File: src/rtl/serial_subtractor.sv
// ---------------------------------------------------------------------------
// serial_subtractor
//
// Bit-serial NUM_BITS-wide subtractor: diff = a - b, one bit per clock, LSB
// first, using a single registered borrow. A start pulse in IDLE captures the
// operands. NUM_BITS RUN cycles follow, then a one-cycle DONE pulse presents
// the registered result.
//
// Parameters:
//   NUM_BITS    operand/result width, legal range 2..32
//
// Ports:
//   clk         system clock, rising edge
//   rst         asynchronous active-high reset
//   start       request; sampled only while IDLE
//   a, b        minuend / subtrahend, captured on the accepted start edge
//   busy        high while the FSM is in RUN
//   done        one-cycle pulse; diff/borrow_out/overflow are valid
//   diff        a - b modulo 2^NUM_BITS (held until the next DONE)
//   borrow_out  1 when unsigned a < b (held until the next DONE)
//   overflow    two's-complement overflow of a - b (held until the next DONE)
//
// Optional build macro:
//   SERIAL_SUB_SIGNED_OVF_EN  when defined, overflow reports signed overflow;
//                             otherwise it is tied to 0 and has no flop.
// ---------------------------------------------------------------------------
module serial_subtractor #(
    parameter int NUM_BITS = 8
) (
    input  logic                clk,
    input  logic                rst,
    input  logic                start,
    input  logic [NUM_BITS-1:0] a,
    input  logic [NUM_BITS-1:0] b,
    output logic                busy,
    output logic                done,
    output logic [NUM_BITS-1:0] diff,
    output logic                borrow_out,
    output logic                overflow
);

    localparam int CNT_W = $clog2(NUM_BITS);
    localparam logic [CNT_W-1:0] LAST_BIT = CNT_W'(NUM_BITS - 1);

    typedef enum logic [1:0] {
        S_IDLE = 2'd0,
        S_RUN  = 2'd1,
        S_DONE = 2'd2
    } state_t;

    state_t                state_q,      state_d;
    logic [NUM_BITS-1:0]   a_sr_q,       a_sr_d;
    logic [NUM_BITS-1:0]   b_sr_q,       b_sr_d;
    // Only NUM_BITS-1 result bits need storing: the final bit goes straight
    // into diff on the last RUN edge together with these.
    logic [NUM_BITS-2:0]   res_sr_q,     res_sr_d;
    logic                  borrow_q,     borrow_d;
    logic [CNT_W-1:0]      cnt_q,        cnt_d;
    logic [NUM_BITS-1:0]   diff_q,       diff_d;
    logic                  borrow_out_q, borrow_out_d;

    logic                  a0;
    logic                  b0;
    logic                  d_bit;
    logic                  borrow_nxt;
    logic [NUM_BITS-1:0]   res_shifted;

`ifdef SERIAL_SUB_SIGNED_OVF_EN
    logic                  ovf_q, ovf_d;
`endif

    // Full-subtractor cell on the current LSBs
    assign a0          = a_sr_q[0];
    assign b0          = b_sr_q[0];
    assign d_bit       = a0 ^ b0 ^ borrow_q;
    assign borrow_nxt  = (~a0 & b0) | (~(a0 ^ b0) & borrow_q);
    assign res_shifted = {d_bit, res_sr_q};

    // Next-state and datapath
    always_comb begin
        state_d      = state_q;
        a_sr_d       = a_sr_q;
        b_sr_d       = b_sr_q;
        res_sr_d     = res_sr_q;
        borrow_d     = borrow_q;
        cnt_d        = cnt_q;
        diff_d       = diff_q;
        borrow_out_d = borrow_out_q;
`ifdef SERIAL_SUB_SIGNED_OVF_EN
        ovf_d        = ovf_q;
`endif

        case (state_q)
            S_IDLE: begin
                if (start) begin
                    a_sr_d   = a;
                    b_sr_d   = b;
                    borrow_d = 1'b0;
                    cnt_d    = '0;
                    state_d  = S_RUN;
                end
            end

            S_RUN: begin
                a_sr_d   = a_sr_q >> 1;
                b_sr_d   = b_sr_q >> 1;
                res_sr_d = res_shifted[NUM_BITS-1:1];
                borrow_d = borrow_nxt;
                cnt_d    = cnt_q + CNT_W'(1);
                if (cnt_q == LAST_BIT) begin
                    state_d      = S_DONE;
                    diff_d       = res_shifted;
                    borrow_out_d = borrow_nxt;
`ifdef SERIAL_SUB_SIGNED_OVF_EN
                    // a0/b0 are the operand sign bits on this last bit
                    ovf_d        = (a0 ^ b0) & (d_bit ^ a0);
`endif
                end
            end

            S_DONE: begin
                state_d = S_IDLE;
            end

            default: begin
                state_d = S_IDLE;
            end
        endcase
    end

    // State and data registers
    always_ff @(posedge clk or posedge rst) begin
        if (rst) begin
            state_q      <= S_IDLE;
            a_sr_q       <= '0;
            b_sr_q       <= '0;
            res_sr_q     <= '0;
            borrow_q     <= 1'b0;
            cnt_q        <= '0;
            diff_q       <= '0;
            borrow_out_q <= 1'b0;
        end else begin
            state_q      <= state_d;
            a_sr_q       <= a_sr_d;
            b_sr_q       <= b_sr_d;
            res_sr_q     <= res_sr_d;
            borrow_q     <= borrow_d;
            cnt_q        <= cnt_d;
            diff_q       <= diff_d;
            borrow_out_q <= borrow_out_d;
        end
    end

`ifdef SERIAL_SUB_SIGNED_OVF_EN
    always_ff @(posedge clk or posedge rst) begin
        if (rst) begin
            ovf_q <= 1'b0;
        end else begin
            ovf_q <= ovf_d;
        end
    end

    assign overflow = ovf_q;
`else
    assign overflow = 1'b0;
`endif

    assign busy       = (state_q == S_RUN);
    assign done       = (state_q == S_DONE);
    assign diff       = diff_q;
    assign borrow_out = borrow_out_q;

endmodule
File: config.mk
export PLATFORM = ihp-sg13g2
export DESIGN_NAME = serial_subtractor
export DESIGN_NICKNAME = d
export VERILOG_FILES = /design/src/rtl/serial_subtractor.sv
export SDC_FILE = /design/constraint.sdc
export NUM_CORES = 1
export LEC_CHECK = 0
export ABC_AREA = 1
export BUFFER_PORTS_ARGS = -buffer_cell sg13g2_buf_1
export CORE_MARGIN = 25
export CORE_UTILIZATION = 40
export CTS_CLUSTER_SIZE = 8
export DETAILED_ROUTE_END_ITERATION = 16
export GPL_TIMING_DRIVEN = 0
export SYNTH_ARGS = -nofsm -noshare
export SYNTH_HDL_FRONTEND = slang
export SYNTH_SLANG_ARGS = --single-unit
File: constraint.sdc
create_clock -name clk -period 1.5 [get_ports clk]
set_input_delay 0.45 -clock clk [delete_from_list [all_inputs] [get_ports clk]]
set_output_delay 0.45 -clock clk [all_outputs]
set_load 0.02 [all_outputs]
### Yosys cells after proc, flatten, opt, wreduce, memory -nomap -nowiden

Cells that the tools add are included.
W data, S select, Z words.

| word-level totals | value |
|---|---|
| register bits after elaboration | 38 |
| logic and storage cells | 37 |
| bits of input ports | 19 |
| output and inout port bits | 12 |

| cells by class | value |
|---|---|
| bitwise operators | 7 |
| reductions and logical operators | 5 |
| equality and inequality tests | 5 |
| muxes and demuxes | 11 |
| $add $sub $neg | 1 |

Operators with widths:

| kind | count |
|---|---|
| $pmux W8 S2 | 2 |
| $mux W8 | 2 |
| $pmux W3 S2 | 1 |
| $reduce_and A2 Y1 | 3 |
| $mux W2 | 2 |
| $pmux W2 S2 | 1 |
| $add A3 B1 Y3 const B | 1 |
| $eq A3 B3 Y1 const B | 1 |
| $mux W3 | 1 |
| $and A1 B1 Y1 | 2 |
| $eq A2 B1 Y1 const B | 1 |
| $eq A2 B2 Y1 const B | 1 |
| $logic_not A2 Y1 | 1 |
| $ne A2 B1 Y1 const B | 1 |
| $ne A2 B2 Y1 const B | 1 |
| $not A1 Y1 | 2 |
| $pmux W1 S2 | 1 |
| $reduce_bool A2 Y1 | 1 |
| $xor A1 B1 Y1 | 2 |
| $mux W1 | 1 |
| $or A1 B1 Y1 | 1 |

### Depth between registers and ports, before layout

Gate-level depths: netlist of run 1.

| depth | value |
|---|---|
| depth after elaboration | 5 |
| depth in mapped cells | 7 |
| mapped depth without buffers | 7 |

### Worst setup path after synthesis of run 1

Ideal clock, no wire load.

| path | value |
|---|---|
| path type | input to register |
| start | input port start |
| end | register b_sr_q[2] |
| setup slack | 527 ps |
| required time | 1376 ps |
| stages | 5 |
| path buffers | 1 |
| arrival time | 849 ps |
| library setup time | 124 ps |
| path through | inv_1 a21oi_2 buf_1 nor2_1 a21oi_1 |

| on the way | value |
|---|---|
| word-level cells in the longest chain between the ends | 2 |

RTL lines:

| what | line | source |
|---|---|---|
| start, declared | 32 | `input logic start,` |
| $ne A2 B2 Y1 (no source line) | - |  |
| $reduce_and A2 Y1 (no source line) | - |  |
| end signal, assigned | 145 | `b_sr_q <= b_sr_d;` |
| end, declared | 53 | `logic [NUM_BITS-1:0] b_sr_q, b_sr_d;` |

Every way passes these cells.
A chain may end at the register's enable or synchronous reset.

### Worst setup path in the final report of run 1

| path | value |
|---|---|
| start | register state_q[1] |
| end | output port busy |

| on the way | value |
|---|---|
| word-level cells in the longest chain between the ends | 1 |

RTL lines:

| what | line | source |
|---|---|---|
| start, declared | 51 | `state_t state_q, state_d;` |
| start signal, assigned | 143 | `state_q <= state_d;` |
| $eq A2 B1 Y1 | 168 | `assign busy = (state_q == S_RUN);` |
| end, declared | 35 | `output logic busy,` |

Every way passes these cells.

==> flow_summary_export.csv, run 1 <==
group,metric,value,unit
routing,detailroute.via_count,1352,
die,taps,0,
logic_synthesis,synth_sequential_area_ratio,60.5,%
setup_path,timing_worst_setup_path_type,"flip-flop to output port",
clock_tree,clock_tree.root_cell,"sg13g2_buf_4",
global_route,antenna_found_initial,0,
setup_path,crit_path_end_kind,"output port",
power,finalPower,3.58,mW
timing,timing.final.crit_period,1.24,ns
timing,max_freq,809,MHz
finish,area_growth_synth_to_finish,14.7,%
timing,clock_skews,0.00392,ns
logic_synthesis,yosysUniqueCellTypes,14,
routing,drt_first_iter_violations,65,
global_route,grt_pass1_wl,8.84,mm
finish,final_non_filler_cell_area,0.00353,mm2
setup_path,path_buf_inv,3,
setup_path,reg2reg_from,"cnt_q[0]$_DFFE_PP0P_",
die,design.portCount,31,
timing,timing_hold_violations_final,0,
clock_tree,clk_pin_slew,0.04,ns
power,powerDensity,1010,mW/mm2
routing,wire_per_inst,22.0,um
global_route,grtUsageTotal,4.20,%
setup_path,cpLargestDelayFamily,"buffers and inverters",
timing,fin_worst_hold_slack,0.291,ns
logic_synthesis,synth.cell_area,0.00308,mm2
die,fp-row-count,22,
run,timing.max_cap.violations,0,
timing,setup_viol,0,
setup_path,cpMostUsedCell,"sg13g2_inv_2",
timing,period_utilization,82.4,%
clock_tree,cts_htree_levels,3,
timing,rsz0062_at_grt,"false",
timing,setup-tns-final,0,ns
die,floorplan.die_area,0.0190,mm2
place,place_congestion,0.457,
die,initial_utilization,42.6,%
routing,vias_per_cell,5.52,
routing,drt.antenna.violating_nets,0,
clock_tree,post_cts_resize_count,0,
logic_synthesis,synth_nets,210,
clock_tree,post-cts-setup-buffers,0,
die,design.core.area,0.00722,mm2
logic_synthesis,synthesis.yosys.warnings,1,
clock_tree,clock_network_latency_to_the_later_pin_of_the_worst_skew_pair,0.23,ns
routing,detail_route.drc_violations,0,
logic_synthesis,syn-mean-instance-area,16.1,um2
setup_path,critical_path.max_fanout,7,
place,port_buffer_count,29,
clock_tree,clockBufferDepth,2,
finish,post_route_cells_drive_above_1_share,6.12,%
place,dp_hpwl,4.13,mm
min_path,hp-start,"diff[6]$_DFFE_PP0P_",
timing,worstMarginPinSlew,0.236,ns
run_status,outcome,"completed",
logic_synthesis,postSynthRegisterBits,38,
setup_path,startpoint,"state_q[1]$_DFFE_PP0P_",
global_route,grt_overflow_total,0,
setup_path,worstPathCellList,"inv_2 -> nand2_2 -> inv_2 -> buf_1",
timing,slew_headroom,90.6,%
place,placedInstanceArea,0.00339,mm2
setup_path,worstSetupStartpointType,"flip-flop",
routing,detail_route.first_pass.iterations,4,
global_route,grt_start_max_net_pins,9,
timing,fanout_violations,0,
routing,postRouteWirelength,5.40,mm
finish,num_antenna_cells,0,
global_route,first_global_vias,1484,
setup_path,worst-endpoint-required,1.05,ns
die,die_y,138,um
power,vdd.ir_drop.worst,11900,uV
setup_path,max_stage_delay,0.20,ns
min_path,min-delay-path-class,"flip-flop to flip-flop",
clock_tree,tritoncts,"done",
clock_tree,post_cts_hold_buffer_count,0,
die,die_width,138,um
finish,finalNetCount,264,
setup_path,crit_slowest_cell,"sg13g2_dfrbpq_1",
logic_synthesis,synth_cells,191,
timing,slew_violations,0,
setup_path,arrival_time_at_the_worst_endpoint,0.79,ns
power,static-leakage-power,240,nW
logic_synthesis,ys.flop_type,"sg13g2_dfrbpq_1",
clock_tree,cts_inserted_buffers,9,
clock_tree,cts.sinks,38,
finish,fillers,453,
[tightest hold or removal path: stages (launching register included)]
cell and delay [ns]:
sg13g2_dfrbpq_1 0.18, sg13g2_nand2_1 0.04, sg13g2_o21ai_1 0.04
[layout by cell type (no fill, tap or decap)]
cell	count
sg13g2_o21ai_1	30
sg13g2_buf_4	10
sg13g2_dfrbpq_1	38
sg13g2_tielo	1
sg13g2_nand3_1	2
sg13g2_nand2_2	2
sg13g2_a21oi_1	17
sg13g2_a21oi_2	1
sg13g2_nand2_1	37
sg13g2_buf_1	51
sg13g2_nand2b_1	15
sg13g2_inv_1	20
sg13g2_nor2_1	19
sg13g2_inv_2	2
[per-layer routing]
metal,vias to the layer above,global-route usage [%],routed length [um]
Metal2,591,10.8,2900
Metal4,0,0,68
Metal5,-,0,0
Metal3,19,6.48,2430
Metal1,742,-,-
[state kept, by name, summed over array words and instances, names as in the netlist]
| signal | flops |
|---|---|
| res_sr_q | 7 |
| b_sr_q | 8 |
| a_sr_q | 8 |
| diff | 8 |
| borrow_out | 1 |
| state_q | 2 |
| borrow_q | 1 |
| cnt_q | 3 |
[cell type report]
cell class / count / area, um2 / area share [%]
plain buffers: 9 / 72.6 / 2.06
clock buffers: 9 / 131 / 3.70
clock inverters: 2 / 10.9 / 0.308
tie cells: 1 / 7.26 / 0.206
flip-flops and latches: 38 / 1860 / 52.7
inverters: 20 / 112 / 3.19
repair buffers: 43 / 312 / 8.84
multi-input cells: 123 / 1020 / 29.0
[cell families (layout without fill, tap and decap cells)]
| family | count (synthesis) | after routing | share of synthesized area [%] |
|---|---|---|---|
| AO/OA/AOI/OAI | 48 | 48 | 14.3 |
| buffers and inverters | 29 | 83 | 6.01 |
| flip-flops | 38 | 38 | 60.5 |
| other | 1 | 1 | 0.236 |
| AND/OR/NAND/NOR | 75 | 75 | 18.9 |
[per-stage QoR]
step                setup slack, ns  std cells  util, %
global route                  0.161        245     48.9
finish                        0.264        245     48.9
global placement             -0.151        220     45.5
CTS                           0.229        245     48.9
detailed placement            0.262        234     46.9
floorplan                     0.181        191        -
[power breakdown]
part / switching, mW / internal [mW]
clock network: 0.230 / 0.224
logic: 0.622 / 0.358
registers: 0.144 / 2.00
total: 0.996 / 2.59
[cell usage after synthesis, types with 2 or more instances]
library cell | count | area share, %
sg13g2_dfrbpq_1 | 38 | 60
sg13g2_nand2_1 | 37 | 8.7
sg13g2_o21ai_1 | 30 | 8.8
sg13g2_nor2_1 | 19 | 4.5
sg13g2_inv_1 | 18 | 3.2
sg13g2_a21oi_1 | 17 | 5.0
sg13g2_nand2b_1 | 15 | 4.4
sg13g2_buf_1 | 8 | 1.9
sg13g2_inv_2 | 2 | 0.47
sg13g2_nand2_2 | 2 | 0.71
sg13g2_nand3_1 | 2 | 0.59
[path summary, 6_finish.rpt]
check / end / slack, ns / cells after the start
worst max-delay path: busy / 0.26 / 4
worst min-delay path: diff[6]$_DFFE_PP0P_ / 0.29 / 2
worst max register to register: diff[3]$_DFFE_PP0P_ / 0.39 / 6
worst min register to register: diff[6]$_DFFE_PP0P_ / 0.29 / 2
max in group asynchronous: diff[1]$_DFFE_PP0P_ / 0.59 / 4
min in group asynchronous: cnt_q[2]$_DFFE_PP0P_ / 0.55 / 3
Power figures use the tool's default switching activity.
==> inputs of run 2 (changes only) <==
- clock period: 1.5 -> 1.1 ns (I/O delays scaled with it)
==> flow_summary_export.csv, run 2 (synthesis results as in run 1) <==
group,metric,value,unit
place,port_buffer_count,29,
min_path,hp-start,"b[7]",
clock_tree,clk_pin_slew,0.05,ns
timing,clock_skews,0.00658,ns
setup_path,crit_path_end_kind,"output port",
power,vdd.ir_drop.worst,10900,uV
finish,post_route_cells_drive_above_1_share,8.40,%
clock_tree,cts_htree_levels,3,
routing,vias_per_cell,5.29,
finish,most_frequent_cells_in_the_layout,"sg13g2_buf_1, sg13g2_dfrbpq_1, sg13g2_nand2_1, sg13g2_o21ai_1, sg13g2_inv_1",
routing,postRouteWirelength,5.43,mm
finish,num_antenna_cells,0,
setup_path,arrival_time_at_the_worst_endpoint,0.73,ns
die,design.core.area,0.00722,mm2
min_path,min-delay-path-class,"primary input to flip-flop",
timing,period_utilization,96.1,%
power,powerDensity,1380,mW/mm2
place,place_congestion,0.451,
setup_path,reg2reg_from,"state_q[1]$_DFFE_PP0P_",
clock_tree,clock_tree.root_cell,"sg13g2_buf_4",
clock_tree,cts.sinks,38,
setup_path,crit_slowest_cell,"sg13g2_dfrbpq_1",
routing,detail_route.drc_violations,0,
routing,detail_route.first_pass.iterations,4,
clock_tree,clockBufferDepth,2,
clock_tree,tritoncts,"done",
global_route,antenna_found_initial,0,
timing,worstMarginPinSlew,0.232,ns
routing,wire_per_inst,21.7,um
finish,final_non_filler_cell_area,0.00358,mm2
die,fp-row-count,22,
global_route,grt_start_max_net_pins,9,
setup_path,timing_worst_setup_path_type,"flip-flop to output port",
die,design.portCount,31,
place,dp_hpwl,4.13,mm
timing,timing.final.ws_setup,0.0434,ns
setup_path,cpMostUsedCell,"sg13g2_inv_2",
die,initial_utilization,42.6,%
finish,final_common_cell,"sg13g2_buf_1",
die,floorplan.die_area,0.0190,mm2
finish,finalNetCount,269,
setup_path,worst-endpoint-required,0.77,ns
global_route,grt_overflow_total,0,
timing,slew_headroom,90.7,%
place,placedInstanceArea,0.00340,mm2
global_route,grt_pass1_wl,8.83,mm
finish,footprint_of_the_flip_flops_and_latches,0.00186,mm2
routing,drt_first_iter_violations,89,
clock_tree,post_cts_hold_buffer_count,0,
global_route,grtUsageTotal,4.17,%
setup_path,worstPathCellList,"inv_2 -> nand2_2 -> inv_2 -> buf_2",
global_route,first_global_vias,1455,
power,static-leakage-power,242,nW
timing,timing_hold_violations_final,0,
timing,fin_worst_hold_slack,0.261,ns
timing,timing.final.crit_period,1.06,ns
timing,max_freq,946,MHz
timing,setup-tns-final,0,ns
clock_tree,cts_inserted_buffers,9,
run_status,outcome,"completed",
routing,drt.antenna.violating_nets,0,
die,die_width,138,um
finish,area_growth_synth_to_finish,16.3,%
power,finalPower,4.94,mW
place,detailedPlace.worstSlack,-0.0180,ns
finish,fillers,433,
timing,rsz0062_at_grt,"true",
setup_path,startpoint,"state_q[1]$_DFFE_PP0P_",
setup_path,max_stage_delay,0.21,ns
timing,fanout_violations,0,
finish,multi_input_area,0.00103,mm2
setup_path,worstSetupStartpointType,"flip-flop",
timing,setup_viol,0,
die,die_y,138,um
run,timing.max_cap.violations,0,
setup_path,critical_path.max_fanout,5,
timing,slew_violations,0,
die,taps,0,
routing,detailroute.via_count,1323,
clock_tree,clock_network_latency_to_the_later_pin_of_the_worst_skew_pair,0.23,ns
## run 2: changes by cell type in the layout (fill, tap and decap cells not counted)
| cell | before | now |
|---|---|---|
| sg13g2_inv_1 | 20 | 19 |
| sg13g2_nor2_1 | 19 | 18 |
| sg13g2_inv_2 | 2 | 3 |
| sg13g2_nor2_2 | 0 | 1 |
| sg13g2_buf_2 | 0 | 4 |
| sg13g2_buf_1 | 51 | 52 |
## run 2: area by class of cell
cell class              instances  area share, %
flip-flops and latches         38           52.0
multi-input cells             123           28.7
repair buffers                 48           9.93
clock buffers                   9           3.65
inverters                      20           3.19
plain buffers                   9           2.03
clock inverters                 2          0.304
tie cells                       1          0.203
## run 2: path summary, 6_finish.rpt
path / to / slack, ns / cells after the start
worst max-delay path: busy / 0.04 / 4
worst min-delay path: b_sr_q[7]$_DFFE_PP0P_ / 0.26 / 3
worst max register to register: b_sr_q[5]$_DFFE_PP0P_ / 0.13 / 8
worst min register to register: diff[1]$_DFFE_PP0P_ / 0.29 / 2
max in group asynchronous: borrow_q$_DFFE_PP0P_ / 0.26 / 5
min in group asynchronous: cnt_q[2]$_DFFE_PP0P_ / 0.54 / 4
## run 2: worst max-delay path: cells and delay by family, from the launching register on
kind,cells,cell delay [ns]
flops,1,0.21
buf+inv,3,0.22
simple gates,1,0.07
## run 2: repair_timing
action / in CTS / in global routing
endpoints found under the setup margin: 6 / 8
pin swaps: 1 / 0
setup buffers: 1 / 3
resized for setup: 1 / 3
## run 2: routing by layer
metal	GRT usage [%]	up-vias	wire [um]
Metal5	0	-	0
Metal4	0	0	77
Metal3	6.34	10	2350
Metal2	10.8	557	3000
Metal1	-	756	-
## run 2: power by group
part           switching, mW  internal [mW]  total, mW
registers              0.199           2.73       2.93
clock network          0.313          0.305      0.618
logic                  0.861          0.527       1.39
## run 2: metrics by stage
stage,utilization (%),std cells
after floorplan,-,191
after global placement,45.5,220
after detailed placement,47.0,235
after CTS,49.1,247
after global routing,49.5,250
final,49.5,250
==> inputs of run 3 (changes only) <==
- GPL_TIMING_DRIVEN: 0 -> not set
- clock period: 1.1 -> 1.2 ns (I/O delays scaled with it)
==> flow_summary_export.csv, run 3 (synthesis results as in run 1) <==
group,metric,value,unit
finish,num_antenna_cells,0,
global_route,use_metal2,9.83,%
timing,slew_violations,0,
global_route,grt_pass1_wl,8.01,mm
finish,fillers,446,
routing,drt.antenna.violating_nets,0,
global_route,grt_overflow_total,0,
die,fp-row-count,22,
timing,timing.final.crit_period,1.07,ns
setup_path,critical_path.max_fanout,5,
timing,setup-tns-final,0,ns
timing,slew_headroom,90.9,%
place,place_congestion,0.453,
run_status,outcome,"completed",
place,dp_hpwl,3.91,mm
place,placedCellCount,233,
timing,rsz0062_at_grt,"false",
timing,setup_viol,0,
run,timing.max_cap.violations,0,
finish,most_frequent_cells_in_the_layout,"sg13g2_buf_1, sg13g2_dfrbpq_1, sg13g2_nand2_1, sg13g2_o21ai_1",
finish,finalNetCount,264,
die,initial_utilization,42.6,%
clock_tree,clock_network_latency_to_the_later_pin_of_the_worst_skew_pair,0.22,ns
finish,area_growth_synth_to_finish,15.9,%
die,die_y,138,um
setup_path,timing_worst_setup_path_type,"flip-flop to output port",
power,powerDensity,1250,mW/mm2
global_route,first_global_vias,1374,
die,taps,0,
global_route,grt_start_max_net_pins,9,
timing,fanout_violations,0,
global_route,global_route.peak_usage_layer,"Metal2",
setup_path,worst-endpoint-required,0.84,ns
place,detailedPlace.worstSlack,0.137,ns
clock_tree,clock_tree.root_cell,"sg13g2_buf_4",
routing,detail_route.drc_violations,0,
finish,final_cells,245,
setup_path,max_stage_delay,0.21,ns
timing,timing_hold_violations_final,0,
clock_tree,cts.sinks,38,
min_path,min-delay-path-class,"flip-flop to flip-flop",
die,die_width,138,um
timing,timing.final.ws_setup,0.127,ns
die,design.portCount,31,
setup_path,worstSetupStartpointType,"flip-flop",
global_route,metal3_usage,5.64,%
setup_path,cpMostUsedCell,"sg13g2_inv_2",
routing,detail_route.first_pass.iterations,4,
routing,postRouteWirelength,4.89,mm
power,static-leakage-power,241,nW
finish,post_route_cells_drive_above_1_share,8.57,%
setup_path,crit_slowest_cell,"sg13g2_dfrbpq_1",
timing,period_utilization,89.4,%
setup_path,crit_path_end_kind,"output port",
setup_path,arrival_time_at_the_worst_endpoint,0.71,ns
routing,drt_first_iter_violations,45,
place,port_buffer_count,29,
setup_path,reg2reg_setup_slack,0.27,ns
global_route,grtUsageTotal,3.75,%
power,vdd.ir_drop.worst,7070,uV
timing,worstMarginPinSlew,0.229,ns
clock_tree,clockBufferDepth,2,
routing,wire_per_inst,19.9,um
clock_tree,cts_htree_levels,3,
finish,final_common_cell,"sg13g2_buf_1",
clock_tree,cts_inserted_buffers,9,
routing,detailroute.via_count,1259,
setup_path,worstPathCellList,"inv_2 -> nand2_2 -> inv_2 -> buf_2",
clock_tree,tritoncts,"done",
clock_tree,clk_pin_slew,0.04,ns
timing,max_freq,932,MHz
die,floorplan.die_area,0.0190,mm2
die,design.core.area,0.00722,mm2
global_route,globalRoutemetal4Util,0,%
routing,vias_per_cell,5.14,
global_route,antenna_found_initial,0,
timing,clock_skews,0.00694,ns
[run 3: path summary, 6_finish.rpt]
kind                       depth (start not counted)                   start                      end
max                                                4  state_q[1]$_DFFE_PP0P_                     busy
min                                                2     diff[6]$_DFFE_PP0P_      diff[6]$_DFFE_PP0P_
max reg2reg                                        5    cnt_q[0]$_DFFE_PP0P_      diff[5]$_DFFE_PP0P_
min reg2reg                                        2     diff[6]$_DFFE_PP0P_      diff[6]$_DFFE_PP0P_
max in group asynchronous                          4                     rst  res_sr_q[6]$_DFFE_PP0P_
min in group asynchronous                          2                     rst    b_sr_q[7]$_DFFE_PP0P_
[run 3: what timing repair did]
item                       4_1_cts  5_1_grt
hold buffers                     0        0
resized for setup                1        0
setup endpoints to repair        1        1
setup buffers                    0        1
[run 3: final cells by class]
class	count	area, um2	area share (%)
tie cells	1	7.26	0.204
flip-flops and latches	38	1860	52.2
clock inverters	2	10.9	0.305
inverters	20	114	3.21
multi-input cells	123	1020	28.7
clock buffers	9	131	3.66
repair buffers	52	417	11.7
[run 3: layer usage]
layer   up-vias  wire length (um)
Metal1      745                 -
Metal2      510              2830
Metal3        4              2040
Metal4        0                19
Metal5        -                 0
[run 3: critical path: cells and delay by family, from the launching register on]
kind,cells,cell delay (ns)
flip-flops,1,0.21
buffers and inverters,3,0.22
AND/OR/NAND/NOR,1,0.06
[run 3: report_power, final]
part	total, mW	internal (mW)	switching, mW
Sequential	2.69	2.51	0.189
Clock	0.550	0.279	0.270
Combinational	1.22	0.481	0.738
Total	4.46	3.27	1.20
[run 3: per-stage QoR]
step	instance area (um2)	power [mW]	hold slack (ns)	utilization (%)
final	3570	4.46	0.288	49.3
after floorplan	3080	3.54	0.266	-
after detailed placement	3410	3.95	0.280	47.3
after global routing	3570	4.78	0.300	49.3
after global placement	3410	3.92	0.277	47.3
after CTS	3560	4.50	0.293	49.2
